==> src/rtl/mips_multicycle_controller.sv <==
// ---------------------------------------------------------------------------
// mips_multicycle_controller
//   Control unit of the multicycle MIPS CPU. A Moore FSM steps each
//   instruction through fetch, decode, execute, memory and writeback. An ALU
//   decoder turns the FSM's aluop (and funct, for R-type) into the ALU
//   function code.
//
// Ports
//   clk         in   1  single clock, rising edge
//   reset       in   1  synchronous, active-high; loads FETCH
//   op          in   6  instruction[31:26]
//   funct       in   6  instruction[5:0]
//   zero        in   1  ALU result == 0
//   pcen        out  1  PC write enable (pcwrite | branch&zero | branchne&~zero)
//   memwrite    out  1  memory write enable
//   irwrite     out  1  instruction register write enable
//   regwrite    out  1  register file write enable
//   alusrca     out  1  0: PC, 1: register A
//   iord        out  1  0: address = PC, 1: address = ALUOut
//   memtoreg    out  1  0: ALUOut, 1: data register
//   regdst      out  1  0: rt, 1: rd
//   alusrcb     out  2  00 B, 01 const 4, 10 signimm, 11 signimm<<2
//   pcsrc       out  2  00 ALUResult, 01 ALUOut, 10 jump target
//   alucontrol  out  4  ALU function code
//   state_dbg   out  4  current FSM state encoding (observability only)
//
// Handshake: none. The controller has no valid/ready interface; op, funct
// and zero are sampled every cycle and op must be held stable for the whole
// instruction (it is re-examined in DECODE, MEMADR and IMMEX).
// ---------------------------------------------------------------------------
module mips_multicycle_controller (
   input  logic       clk,
   input  logic       reset,
   input  logic [5:0] op,
   input  logic [5:0] funct,
   input  logic       zero,
   output logic       pcen,
   output logic       memwrite,
   output logic       irwrite,
   output logic       regwrite,
   output logic       alusrca,
   output logic       iord,
   output logic       memtoreg,
   output logic       regdst,
   output logic [1:0] alusrcb,
   output logic [1:0] pcsrc,
   output logic [3:0] alucontrol,
   output logic [3:0] state_dbg
);

   // Opcodes
   localparam logic [5:0] OP_RTYPE = 6'b000000;
   localparam logic [5:0] OP_LW    = 6'b100011;
   localparam logic [5:0] OP_SW    = 6'b101011;
   localparam logic [5:0] OP_BEQ   = 6'b000100;
   localparam logic [5:0] OP_BNE   = 6'b000101;
   localparam logic [5:0] OP_ADDI  = 6'b001000;
   localparam logic [5:0] OP_ANDI  = 6'b001100;
   localparam logic [5:0] OP_ORI   = 6'b001101;
   localparam logic [5:0] OP_SLTI  = 6'b001010;
   localparam logic [5:0] OP_J     = 6'b000010;

   // R-type funct codes
   localparam logic [5:0] FN_ADD = 6'b100000;
   localparam logic [5:0] FN_SUB = 6'b100010;
   localparam logic [5:0] FN_AND = 6'b100100;
   localparam logic [5:0] FN_OR  = 6'b100101;
   localparam logic [5:0] FN_SLT = 6'b101010;
   localparam logic [5:0] FN_NOR = 6'b100111;

   // aluop encodings
   localparam logic [2:0] ALUOP_ADD   = 3'b000;
   localparam logic [2:0] ALUOP_SUB   = 3'b001;
   localparam logic [2:0] ALUOP_FUNCT = 3'b010;
   localparam logic [2:0] ALUOP_AND   = 3'b011;
   localparam logic [2:0] ALUOP_OR    = 3'b100;
   localparam logic [2:0] ALUOP_SLT   = 3'b101;

   // ALU function codes
   localparam logic [3:0] ALU_AND = 4'b0000;
   localparam logic [3:0] ALU_OR  = 4'b0001;
   localparam logic [3:0] ALU_ADD = 4'b0010;
   localparam logic [3:0] ALU_SUB = 4'b0110;
   localparam logic [3:0] ALU_SLT = 4'b0111;
   localparam logic [3:0] ALU_NOR = 4'b1100;

   typedef enum logic [3:0] {
      FETCH   = 4'd0,
      DECODE  = 4'd1,
      MEMADR  = 4'd2,
      MEMRD   = 4'd3,
      MEMWB   = 4'd4,
      MEMWR   = 4'd5,
      RTYPEEX = 4'd6,
      RTYPEWB = 4'd7,
      BEQEX   = 4'd8,
      BNEEX   = 4'd9,
      IMMEX   = 4'd10,
      IMMWB   = 4'd11,
      JEX     = 4'd12
   } state_t;

   state_t     state, state_n;
   logic [2:0] aluop;

   // Raw Moore outputs before reset gating
   logic pcwrite, branch, branchne;
   logic memwrite_s, irwrite_s, regwrite_s;

   // -------------------------------------------------------------------
   // State register
   // -------------------------------------------------------------------
   always_ff @(posedge clk) begin
      if (reset) state <= FETCH;
      else       state <= state_n;
   end

   assign state_dbg = state;

   // -------------------------------------------------------------------
   // Next-state logic
   // -------------------------------------------------------------------
   always_comb begin
      state_n = FETCH;
      case (state)
         FETCH:  state_n = DECODE;
         DECODE: begin
            case (op)
               OP_LW, OP_SW:                       state_n = MEMADR;
               OP_RTYPE:                           state_n = RTYPEEX;
               OP_BEQ:                             state_n = BEQEX;
               OP_BNE:                             state_n = BNEEX;
               OP_ADDI, OP_ANDI, OP_ORI, OP_SLTI:  state_n = IMMEX;
               OP_J:                               state_n = JEX;
               default:                            state_n = FETCH; // unknown op: drop it
            endcase
         end
         MEMADR: begin
            if (op == OP_LW)      state_n = MEMRD;
            else if (op == OP_SW) state_n = MEMWR;
            else                  state_n = FETCH; // op changed underneath us
         end
         MEMRD:   state_n = MEMWB;
         MEMWB:   state_n = FETCH;
         MEMWR:   state_n = FETCH;
         RTYPEEX: state_n = RTYPEWB;
         RTYPEWB: state_n = FETCH;
         BEQEX:   state_n = FETCH;
         BNEEX:   state_n = FETCH;
         IMMEX:   state_n = IMMWB;
         IMMWB:   state_n = FETCH;
         JEX:     state_n = FETCH;
         default: state_n = FETCH;
      endcase
   end

   // -------------------------------------------------------------------
   // Moore output decode
   // -------------------------------------------------------------------
   always_comb begin
      pcwrite    = 1'b0;
      branch     = 1'b0;
      branchne   = 1'b0;
      memwrite_s = 1'b0;
      irwrite_s  = 1'b0;
      regwrite_s = 1'b0;
      alusrca    = 1'b0;
      iord       = 1'b0;
      memtoreg   = 1'b0;
      regdst     = 1'b0;
      alusrcb    = 2'b00;
      pcsrc      = 2'b00;
      aluop      = ALUOP_ADD;
      case (state)
         FETCH: begin
            alusrcb   = 2'b01;
            irwrite_s = 1'b1;
            pcwrite   = 1'b1;
         end
         DECODE: begin
            // Precompute the branch target while the opcode is decoded
            alusrcb = 2'b11;
         end
         MEMADR: begin
            alusrca = 1'b1;
            alusrcb = 2'b10;
         end
         MEMRD: begin
            iord = 1'b1;
         end
         MEMWB: begin
            memtoreg   = 1'b1;
            regwrite_s = 1'b1;
         end
         MEMWR: begin
            iord       = 1'b1;
            memwrite_s = 1'b1;
         end
         RTYPEEX: begin
            alusrca = 1'b1;
            aluop   = ALUOP_FUNCT;
         end
         RTYPEWB: begin
            regdst     = 1'b1;
            regwrite_s = 1'b1;
         end
         BEQEX: begin
            alusrca = 1'b1;
            aluop   = ALUOP_SUB;
            pcsrc   = 2'b01;
            branch  = 1'b1;
         end
         BNEEX: begin
            alusrca  = 1'b1;
            aluop    = ALUOP_SUB;
            pcsrc    = 2'b01;
            branchne = 1'b1;
         end
         IMMEX: begin
            alusrca = 1'b1;
            alusrcb = 2'b10;
            case (op)
               OP_ANDI: aluop = ALUOP_AND;
               OP_ORI:  aluop = ALUOP_OR;
               OP_SLTI: aluop = ALUOP_SLT;
               default: aluop = ALUOP_ADD; // ADDI
            endcase
         end
         IMMWB: begin
            regwrite_s = 1'b1;
         end
         JEX: begin
            pcsrc   = 2'b10;
            pcwrite = 1'b1;
         end
         default: ;
      endcase
   end

   // Write enables are held off while reset is asserted so an aborted
   // instruction can never commit anything.
   assign pcen     = ~reset & (pcwrite | (branch & zero) | (branchne & ~zero));
   assign irwrite  = ~reset & irwrite_s;
   assign memwrite = ~reset & memwrite_s;
   assign regwrite = ~reset & regwrite_s;

   // -------------------------------------------------------------------
   // ALU decoder
   // -------------------------------------------------------------------
   always_comb begin
      alucontrol = ALU_ADD;
      case (aluop)
         ALUOP_ADD: alucontrol = ALU_ADD;
         ALUOP_SUB: alucontrol = ALU_SUB;
         ALUOP_AND: alucontrol = ALU_AND;
         ALUOP_OR:  alucontrol = ALU_OR;
         ALUOP_SLT: alucontrol = ALU_SLT;
         ALUOP_FUNCT: begin
            case (funct)
               FN_ADD:  alucontrol = ALU_ADD;
               FN_SUB:  alucontrol = ALU_SUB;
               FN_AND:  alucontrol = ALU_AND;
               FN_OR:   alucontrol = ALU_OR;
               FN_SLT:  alucontrol = ALU_SLT;
               FN_NOR:  alucontrol = ALU_NOR;
               default: alucontrol = ALU_ADD;
            endcase
         end
         default: alucontrol = ALU_ADD;
      endcase
   end

endmodule

==> config.mk <==
export PLATFORM = ihp-sg13g2
export DESIGN_NAME = mips_multicycle_controller
export DESIGN_NICKNAME = d
export VERILOG_FILES = /design/src/rtl/mips_multicycle_controller.sv
export SDC_FILE = /design/constraint.sdc
export NUM_CORES = 1
export LEC_CHECK = 0
export BUFFER_PORTS_ARGS = -buffer_cell sg13g2_buf_1
export CAP_MARGIN = 20
export CORE_AREA = 24 24 87 90
export CTS_BUF_LIST = sg13g2_buf_8
export CTS_CLUSTER_DIAMETER = 50
export DETAILED_ROUTE_END_ITERATION = 7
export DIE_AREA = 0 0 111 114
export PLACE_DENSITY = 0.51
export SLEW_MARGIN = 20
export SYNTH_ARGS = -nofsm -noshare
export SYNTH_HDL_FRONTEND = slang
export SYNTH_SLANG_ARGS = --single-unit
export TNS_END_PERCENT = 1
==> constraint.sdc <==
create_clock -name clk -period 1.8 [get_ports clk]
set_input_delay 0.09 -clock clk [delete_from_list [all_inputs] [get_ports clk]]
set_output_delay 0.09 -clock clk [all_outputs]
set_load 0.05 [all_outputs]
==> results.json, run 1 <==
{
  "required_ps": 1710,
  "die_h_um": 114,
  "power_frac_seq_pct": 34.8,
  "post-cts-setup-buffer-count": 0,
  "cts_root_buf": "buf_8",
  "p_int_mw": 0.272,
  "worst_setup_path_end_kind": "output pin",
  "grt-ovfl-total": 0,
  "wl_per_cell_um": 24.2,
  "rsz0062_at_grt": "false",
  "port_buffers": 34,
  "fin_cells": 149,
  "die_area_um2": 12700,
  "cts_tree": "done",
  "clk_latency_ps": 120,
  "via_count": 884,
  "htreeDepth": 1,
  "ir_worst_vdd_mv": 0.787,
  "routed_wl_mm": 3.61,
  "critPathLaunchType": "flip-flop",
  "pre_cts_slack_ps": 602,
  "grt_pass1_wl_mm": 5.75,
  "numCtsBuffers": 3,
  "nFillCells": 262,
  "dp_cells": 146,
  "fin_setup_tns_ps": 0,
  "drc_errors": 0,
  "max_stage_delay_ps": 220,
  "synth_seq_cells": 4,
  "p_sw_mw": 0.0877,
  "pwr-share-clk_pct": 42.4,
  "first_global_vias": 905,
  "fin_skew_ps": 0.669,
  "setup_viol": 0,
  "diodes": 0,
  "syn-instance-count": 107,
  "dr.pass1.iters": 4,
  "fanout_violations": 0,
  "row_count": 16,
  "drtAntennaViolNets": 0,
  "core_region_area_um2": 3800,
  "regArea_um2": 196,
  "path_cells": "buf_1 > buf_1 > inv_1 > nor2_1 > a21oi_1 > nor2_1 > buf_1",
  "ys_seq_area_share_pct": 16.8,
  "yosysTopAreaCell": "dfrbpq_1",
  "fmax_mhz": 752,
  "largest_register_ffs": 4,
  "synth.area.top_cells": "dfrbpq_1 (17%), nor3_1 (10%), nor2_1 (8.1%)",
  "taps": 0,
  "outcome": "completed",
  "grt_max_degree": 9,
  "cts_max_path_buffers": 2,
  "die_x_um": 111,
  "holdBufCountCts": 0,
  "drive_gt1_share_pct": 4.70,
  "fin_ws_ps": 470,
  "antenna_found_initial": 0,
  "multi_input_area_um2": 876,
  "synth.distinct_cells": 29,
  "path_max_fanout": 8,
  "relSlewSlack_pct": 89.8,
  "switching_share_pct": 24.4,
  "postSynthAreaPerCell_um2": 10.9,
  "drt-initial-drc-count": 78,
  "cts_resized": 0,
  "synth.top_cell.area_share_pct": 16.8,
  "period_share_pct": 73.9,
  "place.gp.congestion": 0.522,
  "fin_nets": 166,
  "cellPowerDensity_nw_per_um2": 239,
  "worstPathArrival_ps": 1240,
  "start_util_pct": 30.6,
  "power_leakage_nw": 147,
  "path_class": "flip-flop to output pin",
  "clk_pin_slew_ps": 20,
  "synth_area_um2": 1160,
  "syn_to_final_growth_pct": 29.3,
  "period_minus_slack_ps": 1330,
  "hold_viol_final": 0,
  "synth_warnings": 1,
  "io_pins": 35,
  "tightest_slew_ps": 255,
  "min_path_type": "primary input to flip-flop",
  "crit_top_cell": "buf_1",
  "cap_violations": 0,
  "grt.total_usage_pct": 4.08,
  "crit_path_top_delay_cell": "buf_1",
  "via_per_inst": 5.93,
  "dpl.hpwl_mm": 3.12,
  "crit_buf_inv": 4,
  "maxSlewViolCount": 0,
  "power_frac_comb_pct": 22.8,
  "clock-sinks": 4,
  "cp_top_family": "buffers and inverters"
}
## stage by stage
stage	cell area [um^2]	hold WS (ps)	util, %	power, mW
finish	1510	299	39.6	0.360
global route	1510	332	39.6	0.378
CTS	1510	294	39.6	0.363
detailed placement	1440	368	37.7	0.208
global placement	1440	386	37.7	0.207
floorplan	1190	224	-	0.180
## cells in the final DEF (no fill, tap or decap), drive strengths merged, types with 3 or more instances in the layout
| cell type | n |
|---|---|
| nor2 | 13 |
| nand2 | 5 |
| o21ai | 10 |
| and2 | 3 |
| nor4 | 7 |
| inv | 8 |
| nand3 | 3 |
| nand2b | 6 |
| buf | 43 |
| a21oi | 8 |
| nor2b | 4 |
| tiehi | 4 |
| or2 | 4 |
| dfrbpq | 4 |
| nor3 | 13 |
## Yosys cell counts
cell type and instances:
nor2b_1 3, nor4_1 6, xor2_1 1, or2_1 4, nand3_1 3, a22oi_1 2
o21ai_1 10, a21o_1 2, nand3b_1 2, or4_1 1, nor4_2 1, nor2b_2 1
a221oi_1 2, and2_1 3, and3_1 1, a21oi_1 8, buf_2 3, nor3_1 13
nand4_1 1, nand2b_2 2, inv_1 8, or3_1 1, dfrbpq_1 4, nand2_1 5
nand2b_1 4, tiehi 1, xnor2_1 1, buf_4 1, nor2_1 13
## worst register-to-register path, stage by stage (launching register included)
cell      delay [ps]
dfrbpq_1         280
buf_1            220
inv_1            140
o21ai_1          120
a221oi_1         100
or2_1            130
## metal layers
layer | wire length (um) | GRT usage (%) | vias to the layer above
Metal5 | 0 | 0 | -
Metal4 | 70 | 0 | 0
Metal3 | 1610 | 6.14 | 20
Metal2 | 1930 | 10.8 | 399
Metal1 | - | - | 465
## cell type report
class                   count  share of cell area [%]
multi-input cells          90                    58.2
repair buffers             40                    19.3
flip-flops and latches      4                    13.0
clock buffers               3                    4.70
inverters                   8                    2.89
tie cells                   4                    1.93
## worst paths after layout
path	startpoint	end	slack [ps]	cells past startpoint
setup / recovery	state_dbg[0]$_SDFF_PP0_	regwrite	470	7
setup reg to reg	state_dbg[2]$_SDFF_PP0_	state_dbg[0]$_SDFF_PP0_	700	5
hold reg to reg	state_dbg[3]$_SDFF_PP0_	state_dbg[3]$_SDFF_PP0_	370	2
hold / removal	reset	state_dbg[2]$_SDFF_PP0_	300	4
## power by group through the flow
| stage | clock (mW) | combinational, mW | sequential [mW] |
|---|---|---|---|
| 2_1_floorplan | 0 | 0.0487 | 0.131 |
| 3_5_place_dp | 0 | 0.0817 | 0.126 |
| 5_1_grt | 0.161 | 0.0917 | 0.125 |
| 6_report | 0.153 | 0.0821 | 0.125 |
| 3_3_place_gp | 0 | 0.0810 | 0.126 |
| 4_1_cts | 0.156 | 0.0822 | 0.125 |
## cells by family after synthesis
group	count (synthesis)	synth area share, %
buffers and inverters	12	7.32
XOR/XNOR	2	2.49
AND/OR/NAND/NOR	64	52.2
flip-flops	4	16.8
other	1	0.623
AO/OA/AOI/OAI	24	20.6
Power figures use the tool's default switching activity.
==> run 2: changes to the inputs <==
Clock period 1.8 ns to 1.3 ns, I/O delays scaled along.
==> results.json, run 2 (synthesis gave the netlist of run 1 again) <==
{
  "clk_latency_ps": 120,
  "cts_resized": 0,
  "wl_per_cell_um": 23.6,
  "dpl-instance-area_um2": 1520,
  "clock-sinks": 4,
  "port_buffers": 34,
  "dp_cells": 148,
  "metal3_usage_pct": 5.91,
  "die_x_um": 111,
  "io_pins": 35,
  "min_path_type": "primary input to flip-flop",
  "tightest_slew_ps": 232,
  "rr_endpoint": "state_dbg[0]$_SDFF_PP0_",
  "busiest_layer": "Metal2",
  "cts_root_buf": "buf_8",
  "hold_viol_final": 0,
  "post-cts-setup-buffer-count": 0,
  "period_minus_slack_ps": 1180,
  "largest_register_ffs": 4,
  "fmax_mhz": 847,
  "cellPowerDensity_nw_per_um2": 320,
  "start_util_pct": 30.6,
  "place.gp.congestion": 0.530,
  "drt-initial-drc-count": 87,
  "path_class": "flip-flop to output pin",
  "maxSlewViolCount": 0,
  "metal2_usage_pct": 10.4,
  "grt-ovfl-total": 0,
  "routed-wl-metal3_mm": 1.51,
  "setup_viol": 0,
  "postLayoutCoreUtil_pct": 41.7,
  "fin_skew_ps": 0.280,
  "path_max_fanout": 7,
  "fin_cells": 151,
  "required_ps": 1240,
  "holdPathStages": 4,
  "rr_startpoint": "state_dbg[2]$_SDFF_PP0_",
  "htreeDepth": 1,
  "die_area_um2": 12700,
  "syn_to_final_growth_pct": 36.1,
  "relSlewSlack_pct": 90.8,
  "final_cell_mix": "buf_1 (36), nor2_1 (12), nor3_1 (12)",
  "antenna_found_initial": 0,
  "fin_ws_ps": 120,
  "dr_wl_metal4_um": 41,
  "fanout_violations": 0,
  "numCtsBuffers": 3,
  "drc_errors": 0,
  "worstPathArrival_ps": 1120,
  "worst_hold_slack_ps": 285,
  "via_per_inst": 5.97,
  "wl_metal2_mm": 2.01,
  "first_global_vias": 900,
  "cts_tree": "done",
  "grt_pass1_wl_mm": 5.51,
  "outcome": "completed",
  "hp-start": "reset",
  "cts_max_path_buffers": 2,
  "routed_wl_mm": 3.56,
  "grt_max_degree": 9,
  "fin_nets": 168,
  "die_h_um": 114,
  "critPathLaunchType": "flip-flop",
  "diodes": 0,
  "whs_endpoint": "state_dbg[1]$_SDFF_PP0_",
  "power_leakage_nw": 141,
  "dr.pass1.iters": 4,
  "worst_setup_path_end_kind": "output pin",
  "period_share_pct": 90.8,
  "via_count": 901,
  "cap_violations": 0,
  "final_area_um2": 1590,
  "grtUsagemetal4_pct": 0,
  "ir_worst_vdd_mv": 3.89,
  "row_count": 16,
  "dpl.hpwl_mm": 3.03,
  "drive_gt1_share_pct": 9.93,
  "holdBufCountCts": 0,
  "rsz0062_at_grt": "false",
  "clk_pin_slew_ps": 20,
  "drtAntennaViolNets": 0,
  "final_common_cell": "buf_1",
  "taps": 0,
  "r2r_setup_slack_ps": 280,
  "core_region_area_um2": 3800,
  "reg2reg_depth": 5,
  "pre_cts_slack_ps": 252,
  "grt.total_usage_pct": 3.93
}
[run 2: cell types whose count changed in the layout (fill, tap and decap cells not counted), sizes merged]
cell | previous run | this run
buf | 43 | 45
[run 2: worst max-delay path, cell delays in order, from the launching register on]
cell and delay, ps:
dfrbpq_1 240, buf_2 150, buf_1 110, nor2_1 50, nor3_1 90, a21oi_1 50, nor3_1 90, buf_1 230
[run 2: report_power, final]
part / total (mW) / switching [mW] / internal [mW]
combinational: 0.114 / 0.0764 / 0.0373
sequential: 0.174 / 0.00274 / 0.171
clock: 0.219 / 0.0505 / 0.169
[run 2: layout make-up]
cell class,count,area [um^2]
Fill cell,267,2220
Sequential cell,4,196
Timing Repair Buffer,42,359
Multi-Input combinational cell,90,887
Inverter,8,43.5
Clock buffer,3,70.8
Tie cell,4,29.0
[run 2: worst max path at each step]
stage	cells past startpoint	startpoint	endpoint
finish	7	state_dbg[2]$_SDFF_PP0_	pcen
global placement	6	state_dbg[1]$_SDFF_PP0_	regwrite
floorplan	3	state_dbg[3]$_SDFF_PP0_	pcsrc[1]
global route	5	state_dbg[3]$_SDFF_PP0_	alucontrol[2]
CTS	5	state_dbg[3]$_SDFF_PP0_	alucontrol[1]
detailed placement	7	state_dbg[2]$_SDFF_PP0_	pcen
[run 2: metrics by stage]
stage	total power [mW]	TNS [ps]
global route	0.527	0
finish	0.507	0
detailed placement	0.289	0
floorplan	0.249	-54.4
global placement	0.289	0
CTS	0.507	0
[run 2: metal layers]
metal   up-vias  part of all wire [%]
Metal4        0                   1.2
Metal5        -                     0
Metal3       14                    42
Metal2      422                    57
Metal1      465                     -
==> run 3: changes to the inputs <==
Settings changed: ABC_AREA from default to 1.
==> results.json, run 3 <==
{
  "relSlewSlack_pct": 90.4,
  "drive_gt1_share_pct": 11.6,
  "multi_input_area_um2": 840,
  "hp-start": "reset",
  "wl_per_cell_um": 19.8,
  "fin_skew_ps": 0.477,
  "pwr-share-clk_pct": 42.9,
  "clock-sinks": 4,
  "hold_viol_final": 0,
  "die_x_um": 111,
  "cts_tree": "done",
  "regArea_um2": 200,
  "row_count": 16,
  "postLayoutCoreUtil_pct": 40.0,
  "core_region_area_um2": 3800,
  "nFillCells": 282,
  "drtAntennaViolNets": 0,
  "grt_max_degree": 9,
  "final_area_um2": 1520,
  "synth.distinct_cells": 19,
  "drt-initial-drc-count": 45,
  "whs_endpoint": "state_dbg[1]$_SDFF_PP0_",
  "first_global_vias": 890,
  "holdBufCountCts": 0,
  "dpl-instance-area_um2": 1440,
  "power_frac_seq_pct": 35.9,
  "p_int_mw": 0.372,
  "dr.pass1.iters": 4,
  "syn_to_final_growth_pct": 31.5,
  "via_count": 841,
  "period_share_pct": 90.1,
  "worstPathArrival_ps": 1110,
  "synthTopCellsByCount": "nand2_1 (25), nor2_1 (24), inv_1 (19), nor3_1 (9), nand3_1 (8)",
  "io_pins": 35,
  "r2r_setup_slack_ps": 310,
  "final_cell_mix": "buf_1 (32), nor2_1 (24), nand2_1 (23)",
  "via_per_inst": 5.13,
  "required_ps": 1240,
  "synth.area.top_cells": "dfrbpq_1 (17%), nand2_1 (16%), nor2_1 (15%)",
  "diodes": 0,
  "fin_nets": 181,
  "port_buffers": 34,
  "cts_root_buf": "buf_8",
  "fin_setup_tns_ps": 0,
  "cap_violations": 0,
  "die_area_um2": 12700,
  "final_common_cell": "buf_1",
  "routed-wl-metal3_mm": 1.54,
  "synth_warnings": 1,
  "antenna_found_initial": 0,
  "synth_seq_cells": 4,
  "dpl.hpwl_mm": 2.91,
  "synth.most_common_cell": "nand2_1",
  "place.gp.congestion": 0.525,
  "grt.total_usage_pct": 3.48,
  "postSynthAreaPerCell_um2": 9.34,
  "rr_startpoint": "state_dbg[0]$_SDFF_PP0_",
  "power_frac_comb_pct": 21.3,
  "ys_seq_area_share_pct": 16.9,
  "routed_wl_mm": 3.25,
  "switching_share_pct": 24.7,
  "maxSlewViolCount": 0,
  "clk_pin_slew_ps": 20,
  "synthFlopType": "dfrbpq_1",
  "tightest_slew_ps": 240,
  "start_util_pct": 30.4,
  "syn-instance-count": 124,
  "die_h_um": 114,
  "htreeDepth": 1,
  "outcome": "completed",
  "wl_metal2_mm": 1.67,
  "path_class": "flip-flop to output pin",
  "largest_register_ffs": 4,
  "synth_area_um2": 1160,
  "cellPowerDensity_nw_per_um2": 324,
  "drc_errors": 0,
  "worst_setup_path_end_kind": "output pin",
  "path_max_fanout": 6,
  "rsz0062_at_grt": "false",
  "setup_viol": 0,
  "cts_max_path_buffers": 2,
  "clk_latency_ps": 120,
  "reg2reg_depth": 8,
  "grt-ovfl-total": 0,
  "period_minus_slack_ps": 1170,
  "synth.top_cell.area_share_pct": 16.9,
  "ir_worst_vdd_mv": 8.28,
  "fanout_violations": 0,
  "dr_wl_metal4_um": 40,
  "p_sw_mw": 0.122,
  "taps": 0,
  "holdPathStages": 4,
  "fmax_mhz": 853,
  "numCtsBuffers": 3,
  "rr_endpoint": "state_dbg[3]$_SDFF_PP0_",
  "critPathLaunchType": "flip-flop",
  "min_path_type": "primary input to flip-flop",
  "yosysTopAreaCell": "dfrbpq_1",
  "post-cts-setup-buffer-count": 0,
  "grt_pass1_wl_mm": 4.95,
  "power_leakage_nw": 143
}
-- run 3: stage by stage --
step | setup slack [ps] | cells | hold slack [ps] | power (mW)
finish | 128 | 164 | 267 | 0.494
global route | 26.1 | 164 | 315 | 0.515
CTS | 11.0 | 164 | 272 | 0.499
detailed placement | 142 | 161 | 394 | 0.284
global placement | 163 | 161 | 402 | 0.283
floorplan | 0.569 | 127 | 233 | 0.250
-- run 3: area by class of cell --
type                            count  share of cell area (%)
Tie cell                            4                    1.91
Inverter                           22                    8.70
Multi-Input combinational cell     97                    55.2
Sequential cell                     4                    13.1
Timing Repair Buffer               34                    16.4
Clock buffer                        3                    4.65
-- run 3: power groups by stage --
stage	logic, mW	registers [mW]	clock network, mW
3_3_place_gp	0.105	0.178	0
6_report	0.105	0.177	0.212
3_5_place_dp	0.106	0.178	0
2_1_floorplan	0.0655	0.184	0
4_1_cts	0.106	0.177	0.216
5_1_grt	0.116	0.178	0.222
-- run 3: critical path: stages (launching register included) --
cell and delay, ps:
dfrbpq_1 220, inv_4 50, nand2_2 50, inv_1 60
nand2_2 110, inv_1 50, nand3_1 90, nand2b_1 100
nand3b_1 50, buf_1 210
-- run 3: worst max path at each step --
stage | from | to | slack, ps | cells past startpoint
6_report | state_dbg[0]$_SDFF_PP0_ | alucontrol[0] | 130 | 9
5_1_grt | state_dbg[0]$_SDFF_PP0_ | alucontrol[0] | 30 | 9
4_1_cts | state_dbg[3]$_SDFF_PP0_ | alucontrol[1] | 10 | 9
3_5_place_dp | state_dbg[3]$_SDFF_PP0_ | alucontrol[1] | 140 | 9
3_3_place_gp | state_dbg[3]$_SDFF_PP0_ | alucontrol[1] | 160 | 9
2_1_floorplan | state_dbg[3]$_SDFF_PP0_ | alucontrol[2] | 0.6 | 5
-- run 3: per-layer routing --
layer   part of all wire (%)  vias up  GRT usage [%]
Metal1                     -      467              -
Metal5                     0        -              0
Metal2                    51      363           8.14
Metal4                   1.2        0              0
Metal3                    47       11           6.02
-- run 3: cell families after synthesis --
family          Yosys count  share of synthesized area [%]
other cells               1                          0.627
flops                     4                           16.9
compound gates            8                           6.42
simple gates             89                           64.6
buf+inv                  22                           11.4
-- run 3: timing repair --
action,CTS,global route
gates resized for setup,0,3
setup endpoints to repair,0,3
endpoints found under the hold margin,0,0
